This design was run with a modified .lib file in place of the original IHP SG13G2 PDK's. Gate delays, capacitances and power were changed (see the excerpt below), so these are not the results of the original IHP SG13G2. The PDK's .lef, .gds and wire RC files are unchanged.

$ cat config.mk
export PLATFORM = ihp-sg13g2
export DESIGN_NAME = memory_control_n
export DESIGN_NICKNAME = d
export VERILOG_FILES = /design/src/rtl/memory_control_n.sv
export SDC_FILE = /design/constraint.sdc
export NUM_CORES = 1
export LEC_CHECK = 0
export BUFFER_PORTS_ARGS = -buffer_cell sg13g2_buf_1
export CAP_MARGIN = 20
export CORE_MARGIN = 20
export CORE_UTILIZATION = 31
export CTS_CLUSTER_SIZE = 4
export DETAILED_ROUTE_END_ITERATION = 8
export LIB_FILES = /design/modified/sg13g2_stdcell_typ_1p20V_25C.lib
export PLACE_DENSITY = 0.64
export SLEW_MARGIN = 20
export SYNTH_ARGS = -nofsm -noshare
export SYNTH_HDL_FRONTEND = slang
export SYNTH_SLANG_ARGS = --single-unit
export TNS_END_PERCENT = 20
$ cat constraint.sdc
create_clock -name CLK -period 1.7 [get_ports CLK]
set_clock_uncertainty 0.15 [all_clocks]
set_input_delay 0.425 -clock CLK [delete_from_list [all_inputs] [get_ports CLK]]
set_output_delay 0.425 -clock CLK [all_outputs]
set_load 0.05 [all_outputs]
$ cat src/rtl/memory_control_n.sv
// memory_control_n: shared-RAM arbiter and snooping coherence controller
// for CPUS instruction/data cache pairs.
module memory_control_n #(
    parameter int CPUS        = 2,
    parameter int WORD_W      = 32,
    parameter int BLOCK_WORDS = 2
) (
    input  logic                     CLK,
    input  logic                     RST,
    input  logic [CPUS-1:0]          iREN,
    input  logic [CPUS-1:0]          dREN,
    input  logic [CPUS-1:0]          dWEN,
    input  logic [CPUS-1:0]          cctrans,
    input  logic [CPUS-1:0]          ccwrite,
    input  logic [CPUS*WORD_W-1:0]   iaddr,
    input  logic [CPUS*WORD_W-1:0]   daddr,
    input  logic [CPUS*WORD_W-1:0]   dstore,
    output logic [CPUS-1:0]          iwait,
    output logic [CPUS-1:0]          dwait,
    output logic [CPUS-1:0]          ccwait,
    output logic [CPUS-1:0]          ccinv,
    output logic [CPUS*WORD_W-1:0]   iload,
    output logic [CPUS*WORD_W-1:0]   dload,
    output logic [CPUS*WORD_W-1:0]   ccsnoopaddr,
    output logic                     ramREN,
    output logic                     ramWEN,
    output logic [WORD_W-1:0]        ramaddr,
    output logic [WORD_W-1:0]        ramstore,
    input  logic [WORD_W-1:0]        ramload,
    input  logic [1:0]               ramstate
);

    localparam int         IW        = (CPUS > 1) ? $clog2(CPUS) : 1;
    localparam logic [1:0] RS_ACCESS = 2'b10;
    localparam logic [2:0] LAST_WORD = 3'(BLOCK_WORDS - 1);

    typedef enum logic [2:0] {
        IDLE,
        SNOOP,
        XFER,
        MEMRD,
        INV
    } state_t;

    state_t            r_state;
    logic [IW-1:0]     r_req;
    logic [IW-1:0]     r_owner;
    logic [IW-1:0]     r_rr;
    logic [IW-1:0]     r_irr;
    logic [WORD_W-1:0] r_addr;
    logic              r_wr;
    logic [2:0]        r_cnt;

    logic              w_access;
    logic              w_any_cc;
    logic              w_any_dw;
    logic              w_any_ir;
    logic              w_acks;
    logic              w_dirty;
    logic              w_last;
    logic [IW-1:0]     w_cgnt;
    logic [IW-1:0]     w_dgnt;
    logic [IW-1:0]     w_ignt;
    logic [IW-1:0]     w_own;

    // First requester at or after ptr, wrapping around.
    function automatic logic [IW-1:0] rr_pick(
        input logic [CPUS-1:0] req,
        input logic [IW-1:0]   ptr
    );
        logic [IW-1:0] pick;
        logic [IW-1:0] idx;
        pick = '0;
        for (int k = CPUS - 1; k >= 0; k--) begin
            idx = IW'((int'(ptr) + k) % CPUS);
            if (req[idx]) pick = idx;
        end
        return pick;
    endfunction

    function automatic logic [IW-1:0] next_ptr(input logic [IW-1:0] p);
        return (int'(p) == CPUS - 1) ? '0 : IW'(int'(p) + 1);
    endfunction

    function automatic logic [WORD_W-1:0] word(
        input logic [CPUS*WORD_W-1:0] v,
        input logic [IW-1:0]          i
    );
        logic [WORD_W-1:0] w;
        w = '0;
        for (int j = 0; j < CPUS; j++) begin
            if (IW'(j) == i) w = v[j*WORD_W +: WORD_W];
        end
        return w;
    endfunction

    assign w_access = (ramstate == RS_ACCESS);
    assign w_any_cc = |cctrans;
    assign w_any_dw = |dWEN;
    assign w_any_ir = |iREN;
    assign w_last   = (r_cnt == LAST_WORD);
    assign w_cgnt   = rr_pick(cctrans, r_rr);
    assign w_dgnt   = rr_pick(dWEN, r_rr);
    assign w_ignt   = rr_pick(iREN, r_irr);

    // Snoop acks from everyone but the requester; lowest dirty hit owns.
    always_comb begin
        w_acks  = 1'b1;
        w_dirty = 1'b0;
        w_own   = '0;
        for (int j = CPUS - 1; j >= 0; j--) begin
            if (IW'(j) != r_req) begin
                if (!cctrans[j]) w_acks = 1'b0;
                if (cctrans[j] && ccwrite[j]) begin
                    w_dirty = 1'b1;
                    w_own   = IW'(j);
                end
            end
        end
    end

    always_ff @(posedge CLK or posedge RST) begin
        if (RST) begin
            r_state <= IDLE;
            r_req   <= '0;
            r_owner <= '0;
            r_rr    <= '0;
            r_irr   <= '0;
            r_addr  <= '0;
            r_wr    <= 1'b0;
            r_cnt   <= '0;
        end else begin
            unique case (r_state)
                IDLE: begin
                    if (w_any_cc) begin
                        r_req   <= w_cgnt;
                        r_addr  <= word(daddr, w_cgnt);
                        r_wr    <= ccwrite[w_cgnt];
                        r_state <= SNOOP;
                    end else if (w_any_dw) begin
                        if (w_access) r_rr <= next_ptr(w_dgnt);
                    end else if (w_any_ir) begin
                        if (w_access) r_irr <= next_ptr(w_ignt);
                    end
                end
                SNOOP: begin
                    if (w_acks) begin
                        if (w_dirty) begin
                            r_owner <= w_own;
                            r_state <= XFER;
                        end else if (dREN[r_req]) begin
                            r_state <= MEMRD;
                        end else begin
                            r_state <= INV;
                        end
                    end
                end
                XFER, MEMRD: begin
                    if (w_access) begin
                        if (w_last) begin
                            r_cnt   <= '0;
                            r_rr    <= next_ptr(r_req);
                            r_state <= IDLE;
                        end else begin
                            r_cnt <= r_cnt + 3'd1;
                        end
                    end
                end
                INV: begin
                    r_cnt   <= '0;
                    r_rr    <= next_ptr(r_req);
                    r_state <= IDLE;
                end
                default: r_state <= IDLE;
            endcase
        end
    end

    always_comb begin
        iwait       = '1;
        dwait       = '1;
        ccwait      = '0;
        ccinv       = '0;
        ccsnoopaddr = '0;
        iload       = {CPUS{ramload}};
        dload       = {CPUS{ramload}};
        ramREN      = 1'b0;
        ramWEN      = 1'b0;
        ramaddr     = '0;
        ramstore    = '0;
        if (!RST) begin
            unique case (r_state)
                IDLE: begin
                    if (!w_any_cc && w_any_dw) begin
                        ramWEN   = 1'b1;
                        ramaddr  = word(daddr, w_dgnt);
                        ramstore = word(dstore, w_dgnt);
                        if (w_access) dwait[w_dgnt] = 1'b0;
                    end else if (!w_any_cc && w_any_ir) begin
                        ramREN  = 1'b1;
                        ramaddr = word(iaddr, w_ignt);
                        if (w_access) iwait[w_ignt] = 1'b0;
                    end
                end
                SNOOP: begin
                    for (int j = 0; j < CPUS; j++) begin
                        if (IW'(j) != r_req) begin
                            ccsnoopaddr[j*WORD_W +: WORD_W] = r_addr;
                            ccinv[j] = r_wr;
                        end
                    end
                end
                XFER: begin
                    ramWEN   = 1'b1;
                    ramaddr  = word(daddr, r_owner);
                    ramstore = word(dstore, r_owner);
                    for (int j = 0; j < CPUS; j++) begin
                        if (IW'(j) == r_req)
                            dload[j*WORD_W +: WORD_W] = word(dstore, r_owner);
                    end
                    if (w_access) begin
                        dwait[r_req]   = 1'b0;
                        dwait[r_owner] = 1'b0;
                    end
                end
                MEMRD: begin
                    ramREN  = 1'b1;
                    ramaddr = word(daddr, r_req);
                    if (w_access) dwait[r_req] = 1'b0;
                end
                INV: ;
                default: ;
            endcase
            if (r_state != IDLE) begin
                for (int j = 0; j < CPUS; j++) begin
                    if (IW'(j) != r_req) ccwait[j] = 1'b1;
                end
            end
        end
    end

endmodule

$ cat ihp-sg13g2_excerpts/config.mk
# From ihp-sg13g2/config.mk (excerpt)
# A value set with ?= is a default, which the design's own settings replace.
export DONT_USE_CELLS += \
sg13g2_lgcp_1 \
sg13g2_sighold \
sg13g2_slgcp_1 \
sg13g2_dfrbp_2
export IO_PLACER_V ?= Metal2
export IO_PLACER_H ?= Metal3
export CORE_MARGIN ?= 17.5
export PLACE_DENSITY ?= 0.65
export MIN_ROUTING_LAYER    ?= Metal2
export MAX_ROUTING_LAYER    ?= Metal5
$ cat ihp-sg13g2_excerpts/tech.lef
# From ihp-sg13g2/lef/sg13g2_tech.lef (excerpt)
LAYER Metal1
  TYPE ROUTING ;
  DIRECTION HORIZONTAL ;
  PITCH 0.42 ;
  WIDTH 0.16 ;
END Metal1
LAYER Metal2
  TYPE ROUTING ;
  DIRECTION VERTICAL ;
  PITCH 0.48 ;
  WIDTH 0.20 ;
END Metal2
LAYER Metal3
  TYPE ROUTING ;
  DIRECTION HORIZONTAL ;
  PITCH 0.42 ;
  WIDTH 0.20 ;
END Metal3
LAYER Metal4
  TYPE ROUTING ;
  DIRECTION VERTICAL ;
  PITCH 0.48 ;
  WIDTH 0.20 ;
END Metal4
LAYER Metal5
  TYPE ROUTING ;
  DIRECTION HORIZONTAL ;
  PITCH 0.42 ;
  WIDTH 0.20 ;
END Metal5
# From ihp-sg13g2/lef/sg13g2_stdcell.lef (excerpt)
SITE CoreSite
  CLASS CORE ;
  SIZE 0.48 BY 3.78 ;
END CoreSite
$ cat ihp-sg13g2_excerpts/setRC.tcl
# From ihp-sg13g2/setRC.tcl (excerpt)
# Resistance in kohm and capacitance in pF, per um of wire. Final timing uses extracted values instead.
set_layer_rc -layer Metal2 -resistance 2.53519E-03 -capacitance 1.69121E-04
set_layer_rc -layer Metal3 -resistance 1.54329E-03 -capacitance 1.82832E-04
set_layer_rc -layer Metal4 -resistance 6.31424E-04 -capacitance 1.66454E-04
set_layer_rc -layer Metal5 -resistance 6.84051E-04 -capacitance 8.57431E-05
set_wire_rc -signal -resistance 2.07259E-03 -capacitance 1.73072E-04
set_wire_rc -clock -resistance 2.48603E-03 -capacitance 1.44812E-04
$ cat ihp-sg13g2_excerpts/modified/cells.lib
/* modified .lib (not the original values) */
/* Excerpt of the modified library that the flow read. It holds, for a selection of cell families,
   the type with the most total area after synthesis (run 1). Some cells of the worst setup path
   after synthesis (run 1) are included. Delay tables are given for some arcs of that path, cut to
   the rows and columns near its slews and loads. The other tables are samples, cut to their first
   index points. Everything else is left out. */
/* /design/modified/sg13g2_stdcell_typ_1p20V_25C.lib (modified) */
library (sg13g2_stdcell_typ_1p20V_25C) {
  delay_model : table_lookup;
  capacitive_load_unit (1,pf);
  leakage_power_unit : "1pW";
  time_unit : "1ns";
  voltage_unit : "1V";
  nom_voltage : 1.2;
  power_lut_template (POWER_7x7ds1) {
    variable_1 : input_transition_time;
    variable_2 : total_output_net_capacitance;
  }
  lu_table_template (TIMING_DELAY_7x7ds1) {
    variable_1 : input_net_transition;
    variable_2 : total_output_net_capacitance;
  }
  power_lut_template (passive_POWER_7x1ds1) {
    variable_1 : input_transition_time;
  }
  cell (sg13g2_a21oi_1) {
    area : 9.072;
    cell_leakage_power : 66.3967;
    pin (Y) {
      direction : "output";
      function : "!((A1*A2)+B1)";
      timing () {
        related_pin : "A1";
        timing_sense : negative_unate;
        timing_type : combinational;
        cell_rise (TIMING_DELAY_7x7ds1) {
          index_1 ("0.0186, 0.0966");
          index_2 ("0.001, 0.0234, 0.039");
          values ( \
            "0.0516012, 0.196573, 0.29561", \
            "0.0799126, 0.232278, 0.331781" \
          );
        }
      }
    }
    pin (A1) {
      direction : "input";
      capacitance : 0.00331531;
    }
    pin (A2) {
      direction : "input";
      capacitance : 0.00335444;
    }
    pin (B1) {
      direction : "input";
      capacitance : 0.00316612;
    }
  }
  cell (sg13g2_and2_1) {
    area : 9.072;
    pin (X) {
      direction : "output";
      function : "(A*B)";
      timing () {
        related_pin : "A";
        timing_sense : positive_unate;
        timing_type : combinational;
        cell_fall (TIMING_DELAY_7x7ds1) {
          index_1 ("0.3294, 0.6408");
          index_2 ("0.001, 0.0234");
          values ( \
            "0.117739, 0.1703", \
            "0.150402, 0.209516" \
          );
        }
      }
    }
    pin (A) {
      direction : "input";
      capacitance : 0.0022883;
    }
    pin (B) {
      direction : "input";
      capacitance : 0.00228251;
    }
  }
  cell (sg13g2_and3_1) {
    area : 12.7008;
    cell_leakage_power : 124.663;
    pin (X) {
      direction : "output";
      function : "(A*B*C)";
      internal_power () {
        related_pin : "C";
        rise_power (POWER_7x7ds1) {
          index_1 ("0.0186, 0.0966, 0.174");
          index_2 ("0.001, 0.0234");
          values ( \
            "0.0112124, 0.0116135", \
            "0.0109698, 0.0113731", \
            "0.0109272, 0.0112229" \
          );
        }
      }
    }
    pin (A) {
      direction : "input";
      capacitance : 0.00228215;
    }
    pin (B) {
      direction : "input";
      capacitance : 0.00226297;
    }
    pin (C) {
      direction : "input";
      capacitance : 0.00227023;
    }
  }
  cell (sg13g2_buf_1) {
    area : 7.2576;
    cell_leakage_power : 56.2617;
    pin (X) {
      direction : "output";
      function : "A";
      timing () {
        related_pin : "A";
        timing_sense : positive_unate;
        timing_type : combinational;
        cell_rise (TIMING_DELAY_7x7ds1) {
          index_1 ("0.0186, 0.0966");
          index_2 ("0.001, 0.0234");
          values ( \
            "0.0332996, 0.0772611", \
            "0.0555928, 0.0999828" \
          );
        }
        cell_fall (TIMING_DELAY_7x7ds1) {
          index_1 ("0.0186, 0.0966");
          index_2 ("0.001, 0.0234, 0.039");
          values ( \
            "0.0353079, 0.072287, 0.0956586", \
            "0.0572725, 0.0952311, 0.118647" \
          );
        }
      }
    }
    pin (A) {
      direction : "input";
      capacitance : 0.00194652;
    }
  }
  cell (sg13g2_dfrbpq_1) {
    area : 48.9888;
    cell_leakage_power : 255.258;
    pin (Q) {
      direction : "output";
      function : "IQ";
      timing () {
        related_pin : "CLK";
        timing_sense : non_unate;
        timing_type : rising_edge;
        cell_rise (TIMING_DELAY_7x7ds1) {
          index_1 ("0.0186, 0.0966");
          index_2 ("0.001, 0.0234, 0.039");
          values ( \
            "0.118797, 0.168383, 0.201303", \
            "0.147351, 0.197374, 0.230382" \
          );
        }
      }
    }
    pin (CLK) {
      direction : "input";
      capacitance : 0.00221574;
      internal_power () {
        rise_power (passive_POWER_7x1ds1) {
          index_1 ("0.0186, 0.0966");
          values ( \
            "0.0110468, 0.0106605" \
          );
        }
      }
    }
    pin (D) {
      direction : "input";
      capacitance : 0.0011357;
    }
    pin (RESET_B) {
      direction : "input";
      capacitance : 0.00406933;
    }
    ff (IQ,IQN) {
      clear : "RESET_B'";
      clocked_on : "CLK";
      next_state : "D";
    }
  }
  cell (sg13g2_inv_1) {
    area : 5.4432;
    cell_leakage_power : 47.2524;
    pin (Y) {
      direction : "output";
      function : "!(A)";
      timing () {
        related_pin : "A";
        timing_sense : negative_unate;
        timing_type : combinational;
        cell_fall (TIMING_DELAY_7x7ds1) {
          index_1 ("0.0186, 0.0966");
          index_2 ("0.18, 0.3");
          values ( \
            "0.296541, 0.484497", \
            "0.33209, 0.520014" \
          );
        }
      }
    }
    pin (A) {
      direction : "input";
      capacitance : 0.00232263;
    }
  }
  cell (sg13g2_mux2_1) {
    area : 18.144;
    cell_leakage_power : 236.485;
    pin (X) {
      direction : "output";
      function : "(!S*A0)+(S*A1)";
      timing () {
        related_pin : "A0";
        timing_sense : positive_unate;
        timing_type : combinational;
        cell_rise (TIMING_DELAY_7x7ds1) {
          index_1 ("0.0186, 0.0966");
          index_2 ("0.001, 0.0234");
          values ( \
            "0.0451022, 0.0854183", \
            "0.0653764, 0.105882" \
          );
        }
      }
      internal_power () {
        related_pin : "S";
        rise_power (POWER_7x7ds1) {
          index_1 ("0.0186, 0.0966");
          index_2 ("0.001, 0.0234");
          values ( \
            "0.00998445, 0.0104031", \
            "0.00988397, 0.0102814" \
          );
        }
      }
    }
    pin (A0) {
      direction : "input";
      capacitance : 0.0025303;
    }
    pin (A1) {
      direction : "input";
      capacitance : 0.002625;
    }
    pin (S) {
      direction : "input";
      capacitance : 0.00459578;
    }
  }
  cell (sg13g2_nand2_1) {
    area : 7.2576;
    cell_leakage_power : 62.5591;
    pin (Y) {
      direction : "output";
      function : "!(A*B)";
      timing () {
        related_pin : "A";
        timing_sense : negative_unate;
        timing_type : combinational;
        cell_rise (TIMING_DELAY_7x7ds1) {
          index_1 ("0.0186, 0.0966, 0.174");
          index_2 ("0.001, 0.0234");
          values ( \
            "0.01772, 0.067751", \
            "0.0340904, 0.10102", \
            "0.0422599, 0.12738" \
          );
        }
      }
    }
    pin (A) {
      direction : "input";
      capacitance : 0.00265506;
    }
    pin (B) {
      direction : "input";
      capacitance : 0.00273987;
    }
  }
  cell (sg13g2_nand3_1) {
    area : 9.072;
    pin (Y) {
      direction : "output";
      function : "!(A*B*C)";
      timing () {
        related_pin : "B";
        timing_sense : negative_unate;
        timing_type : combinational;
        cell_fall (TIMING_DELAY_7x7ds1) {
          index_1 ("0.0186, 0.0966");
          index_2 ("0.039, 0.0648, 0.108");
          values ( \
            "0.219682, 0.339619, 0.540081", \
            "0.246897, 0.366975, 0.567836" \
          );
        }
      }
    }
    pin (A) {
      direction : "input";
      capacitance : 0.00264939;
    }
    pin (B) {
      direction : "input";
      capacitance : 0.00276873;
    }
    pin (C) {
      direction : "input";
      capacitance : 0.00274084;
    }
  }
  cell (sg13g2_nor3_1) {
    area : 9.072;
    cell_leakage_power : 48.4929;
    pin (Y) {
      direction : "output";
      function : "!(A+B+C)";
      timing () {
        related_pin : "A";
        timing_sense : negative_unate;
        timing_type : combinational;
        cell_rise (TIMING_DELAY_7x7ds1) {
          index_1 ("0.0186, 0.0966");
          index_2 ("0.001, 0.0234");
          values ( \
            "0.0522013, 0.187409", \
            "0.0695912, 0.206029" \
          );
        }
      }
    }
    pin (A) {
      direction : "input";
      capacitance : 0.00249911;
    }
    pin (B) {
      direction : "input";
      capacitance : 0.00250848;
    }
    pin (C) {
      direction : "input";
      capacitance : 0.00240597;
    }
  }
  cell (sg13g2_o21ai_1) {
    area : 9.072;
    cell_leakage_power : 96.2464;
    pin (Y) {
      direction : "output";
      function : "!((A1+A2)*B1)";
      timing () {
        related_pin : "A1";
        timing_sense : negative_unate;
        timing_type : combinational;
        cell_rise (TIMING_DELAY_7x7ds1) {
          index_1 ("0.0186, 0.0966, 0.174");
          index_2 ("0.001, 0.0234");
          values ( \
            "0.0681783, 0.2281", \
            "0.0972553, 0.261153", \
            "0.116162, 0.28944" \
          );
        }
      }
    }
    pin (A1) {
      direction : "input";
      capacitance : 0.00266352;
    }
    pin (A2) {
      direction : "input";
      capacitance : 0.00263907;
    }
    pin (B1) {
      direction : "input";
      capacitance : 0.00253561;
    }
  }
  cell (sg13g2_or2_1) {
    area : 9.072;
    cell_leakage_power : 62.0433;
    pin (X) {
      direction : "output";
      function : "(A+B)";
      timing () {
        related_pin : "A";
        timing_sense : positive_unate;
        timing_type : combinational;
        cell_rise (TIMING_DELAY_7x7ds1) {
          index_1 ("0.0186, 0.0966");
          index_2 ("0.001, 0.0234, 0.039");
          values ( \
            "0.0343837, 0.074628, 0.101122", \
            "0.0570535, 0.0976171, 0.124144" \
          );
        }
      }
    }
    pin (A) {
      direction : "input";
      capacitance : 0.00185156;
    }
    pin (B) {
      direction : "input";
      capacitance : 0.00172284;
    }
  }
  cell (sg13g2_xnor2_1) {
    area : 14.5152;
    cell_leakage_power : 155.814;
    pin (Y) {
      direction : "output";
      function : "!(A^B)";
      timing () {
        related_pin : "A";
        timing_sense : non_unate;
        timing_type : combinational;
        cell_rise (TIMING_DELAY_7x7ds1) {
          index_1 ("0.0186, 0.0966");
          index_2 ("0.001, 0.0234, 0.039");
          values ( \
            "0.0473246, 0.162181, 0.240422", \
            "0.0712859, 0.190167, 0.268725" \
          );
        }
      }
    }
    pin (A) {
      direction : "input";
      capacitance : 0.00545314;
    }
    pin (B) {
      direction : "input";
      capacitance : 0.00493566;
    }
  }
}
The following results are with the modified .lib, not the original.
* Word-level counts from Yosys, hierarchy flattened
Cells that the tools add are included.
Word-level totals: bits in registers 43, bits of input ports 238, output and inout port bits 266, word-level logic and storage cells 177
Operators by class: add/subtract/negate cells 6, $lt $le $gt $ge 13, equal/unequal tests 13, mux-type cells 107, bitwise gates (word level) 7, reductions and logical operators 23
Operator list (number):
- 2-to-1 mux 32 bit | 16
- 2-to-1 mux 64 bit | 4
- case mux 32 bit (3 select lines) | 1
- case mux 32 bit (2 select lines) | 1
- 2-to-1 mux 1 bit | 53
- 2-to-1 mux 2 bit | 14
- 2-to-1 mux 3 bit | 8
- < comparator 1 x 2 -> 1 bit, second input constant | 9
- != test 2 bit, second input constant | 7
- case mux 3 bit (3 select lines) | 1
- logical AND 1 bit | 8
- NOT 2 bit | 4
- OR reduction 2 bit | 4
- == test 3 x 1 -> 1 bit, second input constant | 2
- == test 3 x 2 -> 1 bit, second input constant | 2
- case mux 2 bit (3 select lines) | 1
- case mux 3 bit (2 select lines) | 1
- AND reduction 6 bit | 1
- nonzero test 3 bit | 2
- adder 1 bit, second input constant | 5
- AND reduction 5 bit | 1
- demux 1 bit (select 1 bit) | 4
- greater-or-equal comparator 1 bit, second input constant | 4
- case mux 1 bit (2 select lines) | 2
- 12 further kinds | 14

* Logic depth before layout (Yosys ltp)
Gate-level depths: netlist (run 1).
depth in word-level cells 15, depth in mapped cells 9, depth with buffers taken out 4

* Worst setup path before layout (run 1)
Ideal clock, no wire load.
kind input to output, from input port RST, to output port ramaddr[10], arrival 1346 ps, data required time 1125 ps, path slack -221 ps, stages on the path 7, buffers on the path 3, cell sequence buf_1 > inv_1 > and2_1 > buf_1 > buf_1 > nand2_1 > nand3_1
Between the ends: longest elaborated chain between the ends 1
Ends and longest elaborated chain:
- start, declared | line 9 | input logic RST,
- 2-to-1 mux 32 bit | line 191 | if (!RST) begin
- end, declared | line 27 | output logic [WORD_W-1:0] ramaddr,
No other way between the ends.

* Worst setup path in the final report (run 1)
from input port dWEN[0], to output port ramstore[29]
Between the ends: longest elaborated chain between the ends 8, elaborated cells on any way between the ends 12, those cells by class mux: 10; reduce/logical: 2
Ends and longest elaborated chain:
- start, declared | line 12 | input logic [CPUS-1:0] dWEN,
- 2-to-1 mux 1 bit (implied by the code) (2 in series) | line 76 | if (req[idx]) pick = idx;
- 2-to-1 mux 1 bit (2 in series) | line 76
- 2-to-1 mux 32 bit | line 92 | if (IW'(j) == i) w = v[j*WORD_W +: WORD_W];
- 2-to-1 mux 32 bit * | line 194 | if (!w_any_cc && w_any_dw) begin
- case mux 32 bit (2 select lines) * | line 192 | unique case (r_state)
- 2-to-1 mux 32 bit * | line 191
- end, declared | line 28 | output logic [WORD_W-1:0] ramstore,
Every way passes the cells marked *; elsewhere a longest branch is shown, timed or not. The select of a mux whose other input is x is not followed.

* Cells and area after synthesis (run 1), for the excerpt's cell types
Instances and area:
- mux2_1 | number 169, total area 3066.3 sq um
- dfrbpq_1 | number 43, total area 2106.5 sq um
- and3_1 | number 99, total area 1257.4 sq um
- o21ai_1 | number 136, total area 1233.8 sq um
- a21oi_1 | number 133, total area 1206.6 sq um
- buf_1 | number 116, total area 841.9 sq um
- nand2_1 | number 108, total area 783.8 sq um
- and2_1 | number 72, total area 653.2 sq um
- inv_1 | number 102, total area 555.2 sq um
- nand3_1 | number 40, total area 362.9 sq um
- nor3_1 | number 9, total area 81.6 sq um
- or2_1 | number 6, total area 54.4 sq um
- xnor2_1 | number 1, total area 14.5 sq um
- types not in the excerpt (16) | number 100, total area 1313.5 sq um
- total | number 1134, total area 13531.7 sq um

* Cell delays on the worst setup path before layout (run 1)
Ideal clock, no wire load.
Start of the path: kind input to output, input arrival 0.4250 ns
Arcs:
- buf_1 | timing arc A -> X, edge in and out rise -> rise, input slew 0.0000 ns, output load 0.0091 pF, cell delay 0.0438 ns
- inv_1 | timing arc A -> Y, edge in and out rise -> fall, input slew 0.0310 ns, output load 0.1867 pF, cell delay 0.3126 ns
- and2_1 | timing arc A -> X, edge in and out fall -> fall, input slew 0.4004 ns, output load 0.0019 pF, cell delay 0.1274 ns
- buf_1 | timing arc A -> X, edge in and out fall -> fall, input slew 0.0263 ns, output load 0.0110 pF, cell delay 0.0540 ns
- buf_1 | timing arc A -> X, edge in and out fall -> fall, input slew 0.0293 ns, output load 0.0262 pF, cell delay 0.0796 ns
- nand2_1 | timing arc A -> Y, edge in and out fall -> rise, input slew 0.0590 ns, output load 0.0029 pF, cell delay 0.0311 ns
- nand3_1 | timing arc B -> Y, edge in and out rise -> fall, input slew 0.0237 ns, output load 0.0500 pF, cell delay 0.2726 ns
End of the path: arrival 1.3461 ns, data required time 1.1250 ns, path slack -0.2211 ns

The following results are with the modified .lib, not the original.
==> summary.md, run 1 <==
| Metric | Value |
|---|---|
| Syn Nets | 1372 |
| Critical path class | in -> out |
| N_diodes | 0 |
| Tap cells | 0 |
| Worst skew pair latency | 0.11 ns |
| Yosys cell types | 29 |
| WL Metal4 | ~1500 um |
| First-pass GRT wire length | 73600 um |
| GRT Total Usage | 10.5% |
| Top post-synthesis cells by area | mux2_1 23%, dfrbpq_1 16%, and3_1 9.3%, o21ai_1 9.1%, a21oi_1 8.9% |
| Antenna Nets Post-Route | 0 |
| Share of layout cells above drive strength 1 | 14.9% |
| Initial DRC Count | 515 |
| Final setup violation count | 0 |
| Post-synthesis compound-gate area fraction | 18.6% |
| CTS hold repair buffers | 0 |
| Total wire length | between 50000 and 60000 um |
| Non-filler cells, final | 1715 |
| Req. time, crit path | 1.12 ns |
| P_leak | 1.54 uW |
| Routed Metal2 length | 24400 um |
| Placer Congestion | 0.661 |
| CTS tree | built |
| CP endpoint kind | output port |
| Simple-Gate Fraction of Synth Area | 25.8% |
| Metal4 usage | less than 1% |
| Mapped cell area | approximately 14000 sq um |
| DP HPWL | 45400 um |
| Final Hold Viols | 0 |
| Startpoint Class | input pin |
| Status | completed |
| Top-Level Pins | 504 |
| PwrDens | 510 nW/um^2 |
| Number of global-route vias before repair | a little under 10000 |
| Grt ovf | 0 |
| Max Buffers Root-to-Sink | 2 |
| Max Slew Vio Count | 0 |
| Initial antenna violation count | 0 |
| Clk pin slew, worst setup/hold paths | 0.02 ns |
| Die Width | between 200 and 250 um |
| Mux cell area share after synthesis | 22.7% |
| Maximum vdd drop | around 7000 uV |
| Nets | 1950 |
| Total core area | between 40000 and 50000 sq um |
| FF-to-FF Start | r_state[2] |
| Synthesis-to-finish area growth | 37.7% |
| Row count | 54 |
| Worst hold start | r_irr |
| CTS root buffer | buf_8 |
| Vias | approximately 9700 |
| Placed inst area | 17400 sq um |
| Ys Warns | 1 |
| Crit path time final | 1.66 ns |
| Pin count of the biggest net entering global routing | 9 |
| Cells after Synth | 1134 |
| Die area | 62000 sq um |
| Max_cap viols | 0 |
| Leading cell type in the layout, fill and taps excluded | buf_1 |
| Worst Hold Class | reg -> reg |
| Relative max-transition margin | 89.8% |
| Fillers | approximately 2800 |
| Seq/Total Area, Yosys | 15.6% |
| Most frequent cells in the layout | 524 x buf_1, 169 x mux2_1, 150 x buf_2 |
| Yosys top cell by area | mux2_1 |
| Largest family of logic cells by synthesized area | simple AND/OR/NAND/NOR gates |
| CTS sink count | 43 |
| Num CTS Buffers | 9 |
| PortBufs | 503 |
| Worst Tran Pin Value | about 0.26 ns |
| Post-route DRC | 0 |
| Metal2 GRT Util | 23.9% |
| Design area | ~19000 sq um |
| RSZ-0062 raised after global routing | yes |
| 1st-pass router iterations | 5 |
| Starting Density | around a third |
| Crit path max fanout | 8 |
| Final Cycle Share | 97.8% |
| Achievable Freq | 602 MHz |
| Pwr Total | 9510 uW |
| Endpoint arrival time on the critical path | 1.09 ns |
| XOR/XNOR Fraction of Synth Area | 0.107% |
| Metal3 usage | a little under a fifth |
| Metal3 wire length | 26100 um |
| Synth top area share | 22.7% |
| Setup crit start | dWEN[0] |
| #FFs+latches synth | 43 |
| Max-fanout violation count | 0 |
| DP Cell Count | 1695 |
| Setup_tns | 0 ns |
| Htree depth | 3 |
| Grt peak-use layer | Metal2 |
| Via density | 5.65 |
| Die Ht | ~250 um |
| Core Util, Final | 43.8% |
| Avg Inst Size Synth | approximately 12 sq um |
| DR WL/cell | 30.4 um |
==> layer usage <==
metal / vias to the layer above / share of wire [%]
Metal1: 4973 / -
Metal5: - / 0.13
Metal2: 4459 / 47
Metal4: 2 / 2.9
Metal3: 264 / 50
==> state kept, by name, summed over array words and instances, names as in the netlist <==
signal	count
r_addr	32
r_cnt	3
r_state	3
r_irr	1
r_owner	1
r_req	1
r_rr	1
r_wr	1
==> worst max-delay path, cell delays in order <==
cell	delay, ns
buf_2	0.05
nand2b_2	0.04
buf_8	0.06
buf_2	0.07
buf_1	0.06
and3_1	0.10
o21ai_1	0.07
a21oi_1	0.10
buf_4	0.10
==> synthesized netlist by cell type (all sizes together) <==
cell,n
a21o,1
a21oi,133
a221oi,2
a22oi,3
and2,72
and3,99
buf,180
dfrbpq,43
inv,102
mux2,169
nand2,109
nand2b,4
nand3,40
nand4,3
nor2,12
nor2b,5
nor3,9
nor4,2
o21ai,136
or2,6
or3,2
or4,1
xnor2,1
==> layout make-up <==
cell class / count / area (sq um) / area share [%]
multi-input cells: 809 / 9190 / 49.3
repair buffers: 747 / 6550 / 35.1
flip-flops and latches: 43 / 2110 / 11.3
inverters: 102 / 561 / 3.01
clock buffers: 9 / 212 / 1.14
clock inverters: 5 / 27.2 / 0.146
==> through the flow <==
stage / worst slack (ns) / hold WS (ns)
after floorplan: -0.0715 / 0.0516
after global placement: -0.108 / 0.0578
after detailed placement: -0.217 / 0.0615
after CTS: -0.00493 / 0.0654
after global routing: -0.0162 / 0.0730
final: 0.0381 / 0.0644
==> worst paths after layout <==
check | to | slack, ns | depth (start not counted)
min in group asynchronous | r_rr | 0.47 | 3
worst min register to register | r_irr | 0.06 | 1
worst max register to register | r_addr[12] | 0.60 | 5
max in group asynchronous | r_addr[14] | 0.40 | 7
worst min-delay path | r_irr | 0.06 | 1
worst max-delay path | ramstore[29] | 0.04 | 9
==> where the power goes <==
group          internal (uW)  total [uW]  switching, uW
logic                   2790        6550           3760
registers               2040        2310            267
clock network            394         646            251
==> logic make-up after synthesis <==
family	Yosys count
AND/OR/NAND/NOR	364
buffers and inverters	282
AO/OA/AOI/OAI	275
multiplexers	169
flip-flops	43
XOR/XNOR	1
==> repair_timing <==
| action | in CTS | in global routing |
|---|---|---|
| setup endpoints to repair | 97 | 115 |
| pin swaps | 5 | 36 |
| setup buffers | 0 | 6 |
| gates resized for setup | 50 | 124 |
Note: power is estimated with default switching activity, not from simulation.
==> run 2: changes to the inputs <==
--- a/config.mk
+++ b/config.mk
@@ -12,7 +12,7 @@
 export CTS_CLUSTER_SIZE = 4
 export DETAILED_ROUTE_END_ITERATION = 8
 export LIB_FILES = /design/modified/sg13g2_stdcell_typ_1p20V_25C.lib
-export PLACE_DENSITY = 0.64
+export PLACE_DENSITY = 0.62
 export SLEW_MARGIN = 20
 export SYNTH_ARGS = -nofsm -noshare
 export SYNTH_HDL_FRONTEND = slang
==> constraint.sdc (replaced) <==
create_clock -name CLK -period 1.9 [get_ports CLK]
set_clock_uncertainty 0.15 [all_clocks]
set_input_delay 0.475 -clock CLK [delete_from_list [all_inputs] [get_ports CLK]]
set_output_delay 0.475 -clock CLK [all_outputs]
set_load 0.05 [all_outputs]
The following results are with the modified .lib, not the original.
==> run 2 against run 1 <==
Sequential power fell by 10%. Core utilization fell by 2.6 points. Critical path depth did not move. Hold slack got worse by 0.0010 ns. Power fell by 14%. Global-route usage fell by 0.053 points. Die area did not move. Sequential share of layout area rose by 0.71 points. Setup slack improved by 0.020 ns. Combinational power fell by 16%. Final area fell by 5.9%. Final cell count fell by 2.4%.
==> summary.md, run 2 (synthesized netlist as in run 1, its figures left out) <==
| Metric | Value |
|---|---|
| Status | completed |
| Max Buffers Root-to-Sink | 2 |
| 1st-pass router iterations | 5 |
| Metal3 wire length | ~27000 um |
| Final Cycle Share | between 90% and 100% |
| Worst Reg-to-Reg Cells | 6 |
| Largest registers | r_addr (32), r_cnt (3), r_state (3) |
| Worst Tran Pin Value | 0.257 ns |
| Reg2reg end | r_addr[16] |
| Row count | 54 |
| Max Slew Vio Count | 0 |
| Die Width | 249 um |
| Starting Density | 31.8% |
| WHS Path Cells | 1 |
| Req. time, crit path | between 1 and 1.5 ns |
| Nets | around 1900 |
| R2r setup slk | around 0.73 ns |
| Grt ovf | 0 |
| Maximum vdd drop | ~9700 uV |
| Worst hold start | r_irr |
| Share of layout cells above drive strength 1 | 10.3% |
| Routed Metal2 length | 23500 um |
| Initial antenna violation count | 0 |
| Most flops, register | r_addr |
| Num CTS Buffers | 9 |
| Max_cap viols | 0 |
| N_diodes | 0 |
| CTS tree | built |
| Worst skew pair latency | 0.11 ns |
| Antenna Nets Post-Route | 0 |
| Setup WS pre-CTS | -0.0270 ns |
| CTS hold repair buffers | 0 |
| Tap cells | 0 |
| Final Hold Viols | 0 |
| Number of global-route vias before repair | 9825 |
| Crit path time final | approximately 1.8 ns |
| Max-fanout violation count | 0 |
| Post-route DRC | 0 |
| DP HPWL | 44900 um |
| PwrDens | 465 nW/um^2 |
| Die area | 62000 sq um |
| Pin count of the biggest net entering global routing | 9 |
| Achievable Freq | 543 MHz |
| Total wire length | 51400 um |
| CTS root buffer | buf_8 |
| Leading cell type in the layout, fill and taps excluded | buf_1 |
| Clk pin slew, worst setup/hold paths | 0.02 ns |
| Htree depth | 3 |
| Worst Hold Slack | 0.0634 ns |
| Synthesis-to-finish area growth | 29.6% |
| Die Ht | 249 um |
| Endpoint arrival time on the critical path | 1.22 ns |
| Hold worst-path end | r_irr |
| Setup WS post-layout | between 0.05 and 0.06 ns |
| GRT Total Usage | 10.5% |
| Placer Congestion | 0.666 |
| Total core area | around 43000 sq um |
| Top-Level Pins | 504 |
| DR WL/cell | slightly above 30 um |
| FF-to-FF Start | r_state[0] |
| Via density | roughly 5.6 |
| WL Metal4 | 1150 um |
| Initial DRC Count | between 400 and 500 |
| Vias | 9437 |
| Critical path class | in -> out |
| Final setup violation count | 0 |
| P_leak | 1.60 uW |
| CP endpoint kind | output port |
| Startpoint Class | input pin |
| First-pass GRT wire length | 73200 um |
| Worst Hold Class | reg -> reg |
| CTS sink count | 43 |
| PortBufs | around 500 |
| Relative max-transition margin | 89.7% |
| RSZ-0062 raised after global routing | yes |
| Crit path max fanout | 7 |
| Max FFs per register | 32 |
| Most frequent cells in the layout | 551 x buf_1, 169 x mux2_1, 136 x o21ai_1 |
-- run 2: cell types whose count changed in the layout (fill, tap and decap cells not counted), moves of 2 or more --
cell,previous run,this run
a21oi_2,12,2
nor3_2,2,0
nand2b_2,2,0
buf_2,150,134
nand2b_1,2,4
buf_4,47,20
buf_1,524,551
buf_16,4,0
a21oi_1,121,131
buf_8,31,10
nor3_1,7,9
-- run 2: timing repair --
action	in CTS	in global routing
gates resized for setup	4	58
pin swaps	1	10
setup buffers	0	0
setup endpoints to repair	5	97
-- run 2: worst max-delay path by stage --
stage	slack (ns)	to	cells past startpoint	from
CTS	0.002	ramstore[2]	8	dWEN[1]
finish	0.06	ramstore[0]	9	dWEN[1]
detailed placement	-0.03	ramstore[5]	9	dWEN[0]
global route	-0.02	ramstore[25]	10	dWEN[1]
floorplan	0.03	ramstore[10]	8	cctrans[0]
global placement	-0.005	ramstore[5]	9	dWEN[0]
-- run 2: power breakdown --
part           switching [uW]  internal, uW
sequential                245          1830
combinational            3290          2190
clock                     240           352
-- run 2: area by class of cell --
type / instances / area (sq um)
repair buffers: 706 / 5530
clock inverters: 5 / 27.2
multi-input cells: 809 / 9100
fillers: 2850 / 25000
clock buffers: 9 / 212
inverters: 102 / 557
flip-flops and latches: 43 / 2110
-- run 2: per-layer routing --
layer / share of wire [%] / track usage, %
Metal4: 2.2 / 0.205
Metal2: 46 / 22.8
Metal3: 52 / 19.2
Metal5: 0.019 / 0
-- run 2: stage by stage --
stage	total power, uW	cell area (sq um)	setup TNS [ns]	std cells	util (%)
6_report	8150	17500	0	1674	41.2
5_1_grt	8620	17500	-0.0918	1674	41.2
4_1_cts	8080	17300	0	1674	40.8
3_5_place_dp	7460	17100	-0.0454	1660	40.2
3_3_place_gp	7410	17100	-0.00874	1659	40.2
2_1_floorplan	6190	13500	0	1134	-
-- run 2: critical path: stages --
cell     delay, ns
buf_1         0.06
buf_2         0.09
buf_2         0.08
buf_1         0.07
a21oi_1       0.07
o21ai_1       0.12
a21oi_1       0.09
buf_1         0.06
buf_2         0.09
==> run 3: changes to the inputs <==
--- a/config.mk
+++ b/config.mk
@@ -9,10 +9,12 @@
 export CAP_MARGIN = 20
 export CORE_MARGIN = 20
 export CORE_UTILIZATION = 31
+export CTS_CLUSTER_DIAMETER = 120
 export CTS_CLUSTER_SIZE = 4
 export DETAILED_ROUTE_END_ITERATION = 8
 export LIB_FILES = /design/modified/sg13g2_stdcell_typ_1p20V_25C.lib
 export PLACE_DENSITY = 0.62
+export SETUP_SLACK_MARGIN = 0.1
 export SLEW_MARGIN = 20
 export SYNTH_ARGS = -nofsm -noshare
 export SYNTH_HDL_FRONTEND = slang
==> constraint.sdc (replaced) <==
create_clock -name CLK -period 2.1 [get_ports CLK]
set_clock_uncertainty 0.15 [all_clocks]
set_input_delay 0.525 -clock CLK [delete_from_list [all_inputs] [get_ports CLK]]
set_output_delay 0.525 -clock CLK [all_outputs]
set_load 0.05 [all_outputs]
The following results are with the modified .lib, not the original.
==> run 3 against run 2 <==
Via count shrank 0.90%. Clock-buffer cell count stayed put. Combinational power fell by 9.8%. Critical endpoint is now ramstore[17]. Final cell count down 1.4%. Global-route usage decreased by 0.075 points. Register-to-register slack better by 0.14 ns. Sequential share of layout area increased by 0.16 points. Clock power shrank 11%. Core utilization is 0.54 points lower. Wire length is 0.84% lower.
==> summary.md, run 3 (synthesized netlist as in run 1, its figures left out) <==
| Metric | Value |
|---|---|
| Status | completed |
| Max-fanout violation count | 0 |
| Vias | 9352 |
| CTS tree | built |
| Pin count of the biggest net entering global routing | 9 |
| DP HPWL | between 40000 and 50000 um |
| Placed inst area | 16800 sq um |
| Max Slew Vio Count | 0 |
| Die area | 62000 sq um |
| Sw power | 3420 uW |
| Total wire length | 51000 um |
| Critical path class | in -> out |
| Most flops, register | r_addr |
| Top-Level Pins | 504 |
| Share of layout cells above drive strength 1 | a little under a tenth |
| Metal3 wire length | 26300 um |
| RSZ-0062 raised after global routing | yes |
| Synthesis-to-finish area growth | 27.9% |
| Internal power | 3940 uW |
| Tap cells | 0 |
| Cell family with most CP delay | buffers and inverters |
| Grt ovf | 0 |
| CP endpoint kind | output port |
| Antenna Nets Post-Route | 0 |
| Worst Tran Pin Value | around 0.24 ns |
| Final setup violation count | 0 |
| WHS Path Cells | 1 |
| PwrDens | 425 nW/um^2 |
| DR WL/cell | a little over 30 um |
| Via density | 5.67 |
| Num CTS Buffers | 9 |
| P_leak | 1.61 uW |
| CTS hold repair buffers | 0 |
| Crit path time final | 1.99 ns |
| Hold worst-path end | r_irr |
| R2r setup slk | 0.87 ns |
| Leading cell type in the layout, fill and taps excluded | buf_1 |
| Design area | ~17000 sq um |
| Achievable Freq | about 500 MHz |
| Largest registers | r_addr (32), r_cnt (3), r_state (3) |
| CTS sink count | 43 |
| Max FFs per register | 32 |
| Maximum vdd drop | 5670 uV |
| Startpoint Class | input pin |
| CP most frequent cell | buf_1 |
| Initial antenna violation count | 0 |
| GRT Total Usage | 10.4% |
| Most frequent cells in the layout | 540 x buf_1, 169 x mux2_1, 136 x o21ai_1 |
| PortBufs | 503 |
| Post-route DRC | 0 |
| Starting Density | 31.8% |
| Reg2reg end | r_addr[12] |
| Clk pin slew, worst setup/hold paths | 0.02 ns |
| Max Buffers Root-to-Sink | 2 |
| Combinational share of power | roughly 67% |
| Endpoint arrival time on the critical path | roughly 1.3 ns |
| Worst path slowest cell | buf_1 |
| Nets | 1885 |
| Die Ht | 249 um |
| Htree depth | 3 |
| Number of global-route vias before repair | 9645 |
| 1st-pass router iterations | 4 |
| First-pass GRT wire length | around 73000 um |
| Req. time, crit path | between 1 and 1.5 ns |
| CTS root buffer | buf_8 |
| WL Metal4 | 1240 um |
| Routed Metal2 length | 23400 um |
| N_diodes | 0 |
| Sw Share | a little under half |
| Buffer and inverter count on the worst path | 4 |
| Final Hold Viols | 0 |
| Placer Congestion | 0.664 |
| Worst skew pair latency | 0.11 ns |
| Crit path cell chain | buf_1, or2_1, nor3_1, buf_4, buf_1, o21ai_1, a21oi_1, buf_1 |
| Setup_tns | 0 ns |
| Final Cycle Share | 94.8% |
| Relative max-transition margin | between 90% and 100% |
| Worst hold start | r_irr |
| Total core area | 42500 sq um |
| Delay of the slowest cell on the worst path | 0.16 ns |
| Core Util, Final | 40.7% |
| Max_cap viols | 0 |
| Clk network pwr share | ~7.1% |
| FF-to-FF Start | r_state[0] |
| Initial DRC Count | 459 |
| Worst Reg-to-Reg Cells | 7 |
| Die Width | 249 um |
| Worst Hold Class | reg -> reg |
| Crit path max fanout | 8 |
| Reg power frac | 25.6% |
| Row count | 54 |
-- run 3: power by group through the flow --
stage	registers [uW]	logic (uW)	clock network (uW)
after floorplan	1760	3840	0
after global placement	1880	4790	0
after detailed placement	1890	4830	0
after CTS	1880	4870	533
after global routing	1920	5290	571
final	1880	4950	526
-- run 3: per-layer routing --
layer	part of all wire [%]	track usage, %
Metal5	0.061	0
Metal3	52	18.7
Metal2	46	23.1
Metal4	2.4	0.149
-- run 3: area by class of cell --
type                            count  area [sq um]
Inverter                          102           557
Clock inverter                      5          27.2
Clock buffer                        9           212
Fill cell                        2899         25200
Sequential cell                    43          2110
Multi-Input combinational cell    809          9090
Timing Repair Buffer              682          5310
-- run 3: through the flow --
stage | total power [uW] | instances | setup slack [ns] | hold slack, ns
global placement | 6660 | 1635 | 0.0420 | 0.0579
CTS | 7280 | 1649 | 0.0710 | 0.0647
finish | 7360 | 1650 | 0.110 | 0.0618
global route | 7780 | 1650 | 0.0617 | 0.0734
floorplan | 5600 | 1134 | 0.129 | 0.0516
detailed placement | 6720 | 1635 | 0.0168 | 0.0610
-- run 3: worst max path at each step --
stage / from / endpoint / slack [ns] / cells past startpoint
after floorplan: cctrans[0] / ramstore[10] / 0.13 / 8
after global placement: dWEN[1] / ramstore[30] / 0.04 / 9
after detailed placement: dWEN[1] / ramstore[20] / 0.02 / 9
after CTS: dWEN[0] / ramaddr[17] / 0.07 / 9
after global routing: cctrans[0] / ramaddr[4] / 0.06 / 8
final: cctrans[0] / ramstore[17] / 0.11 / 8
-- run 3: timing repair --
item | CTS | global route
endpoints found under the hold margin | 0 | 0
pin swaps | 2 | 16
gates resized for setup | 21 | 65
setup buffers | 0 | 1
endpoints found under the setup margin | 54 | 121
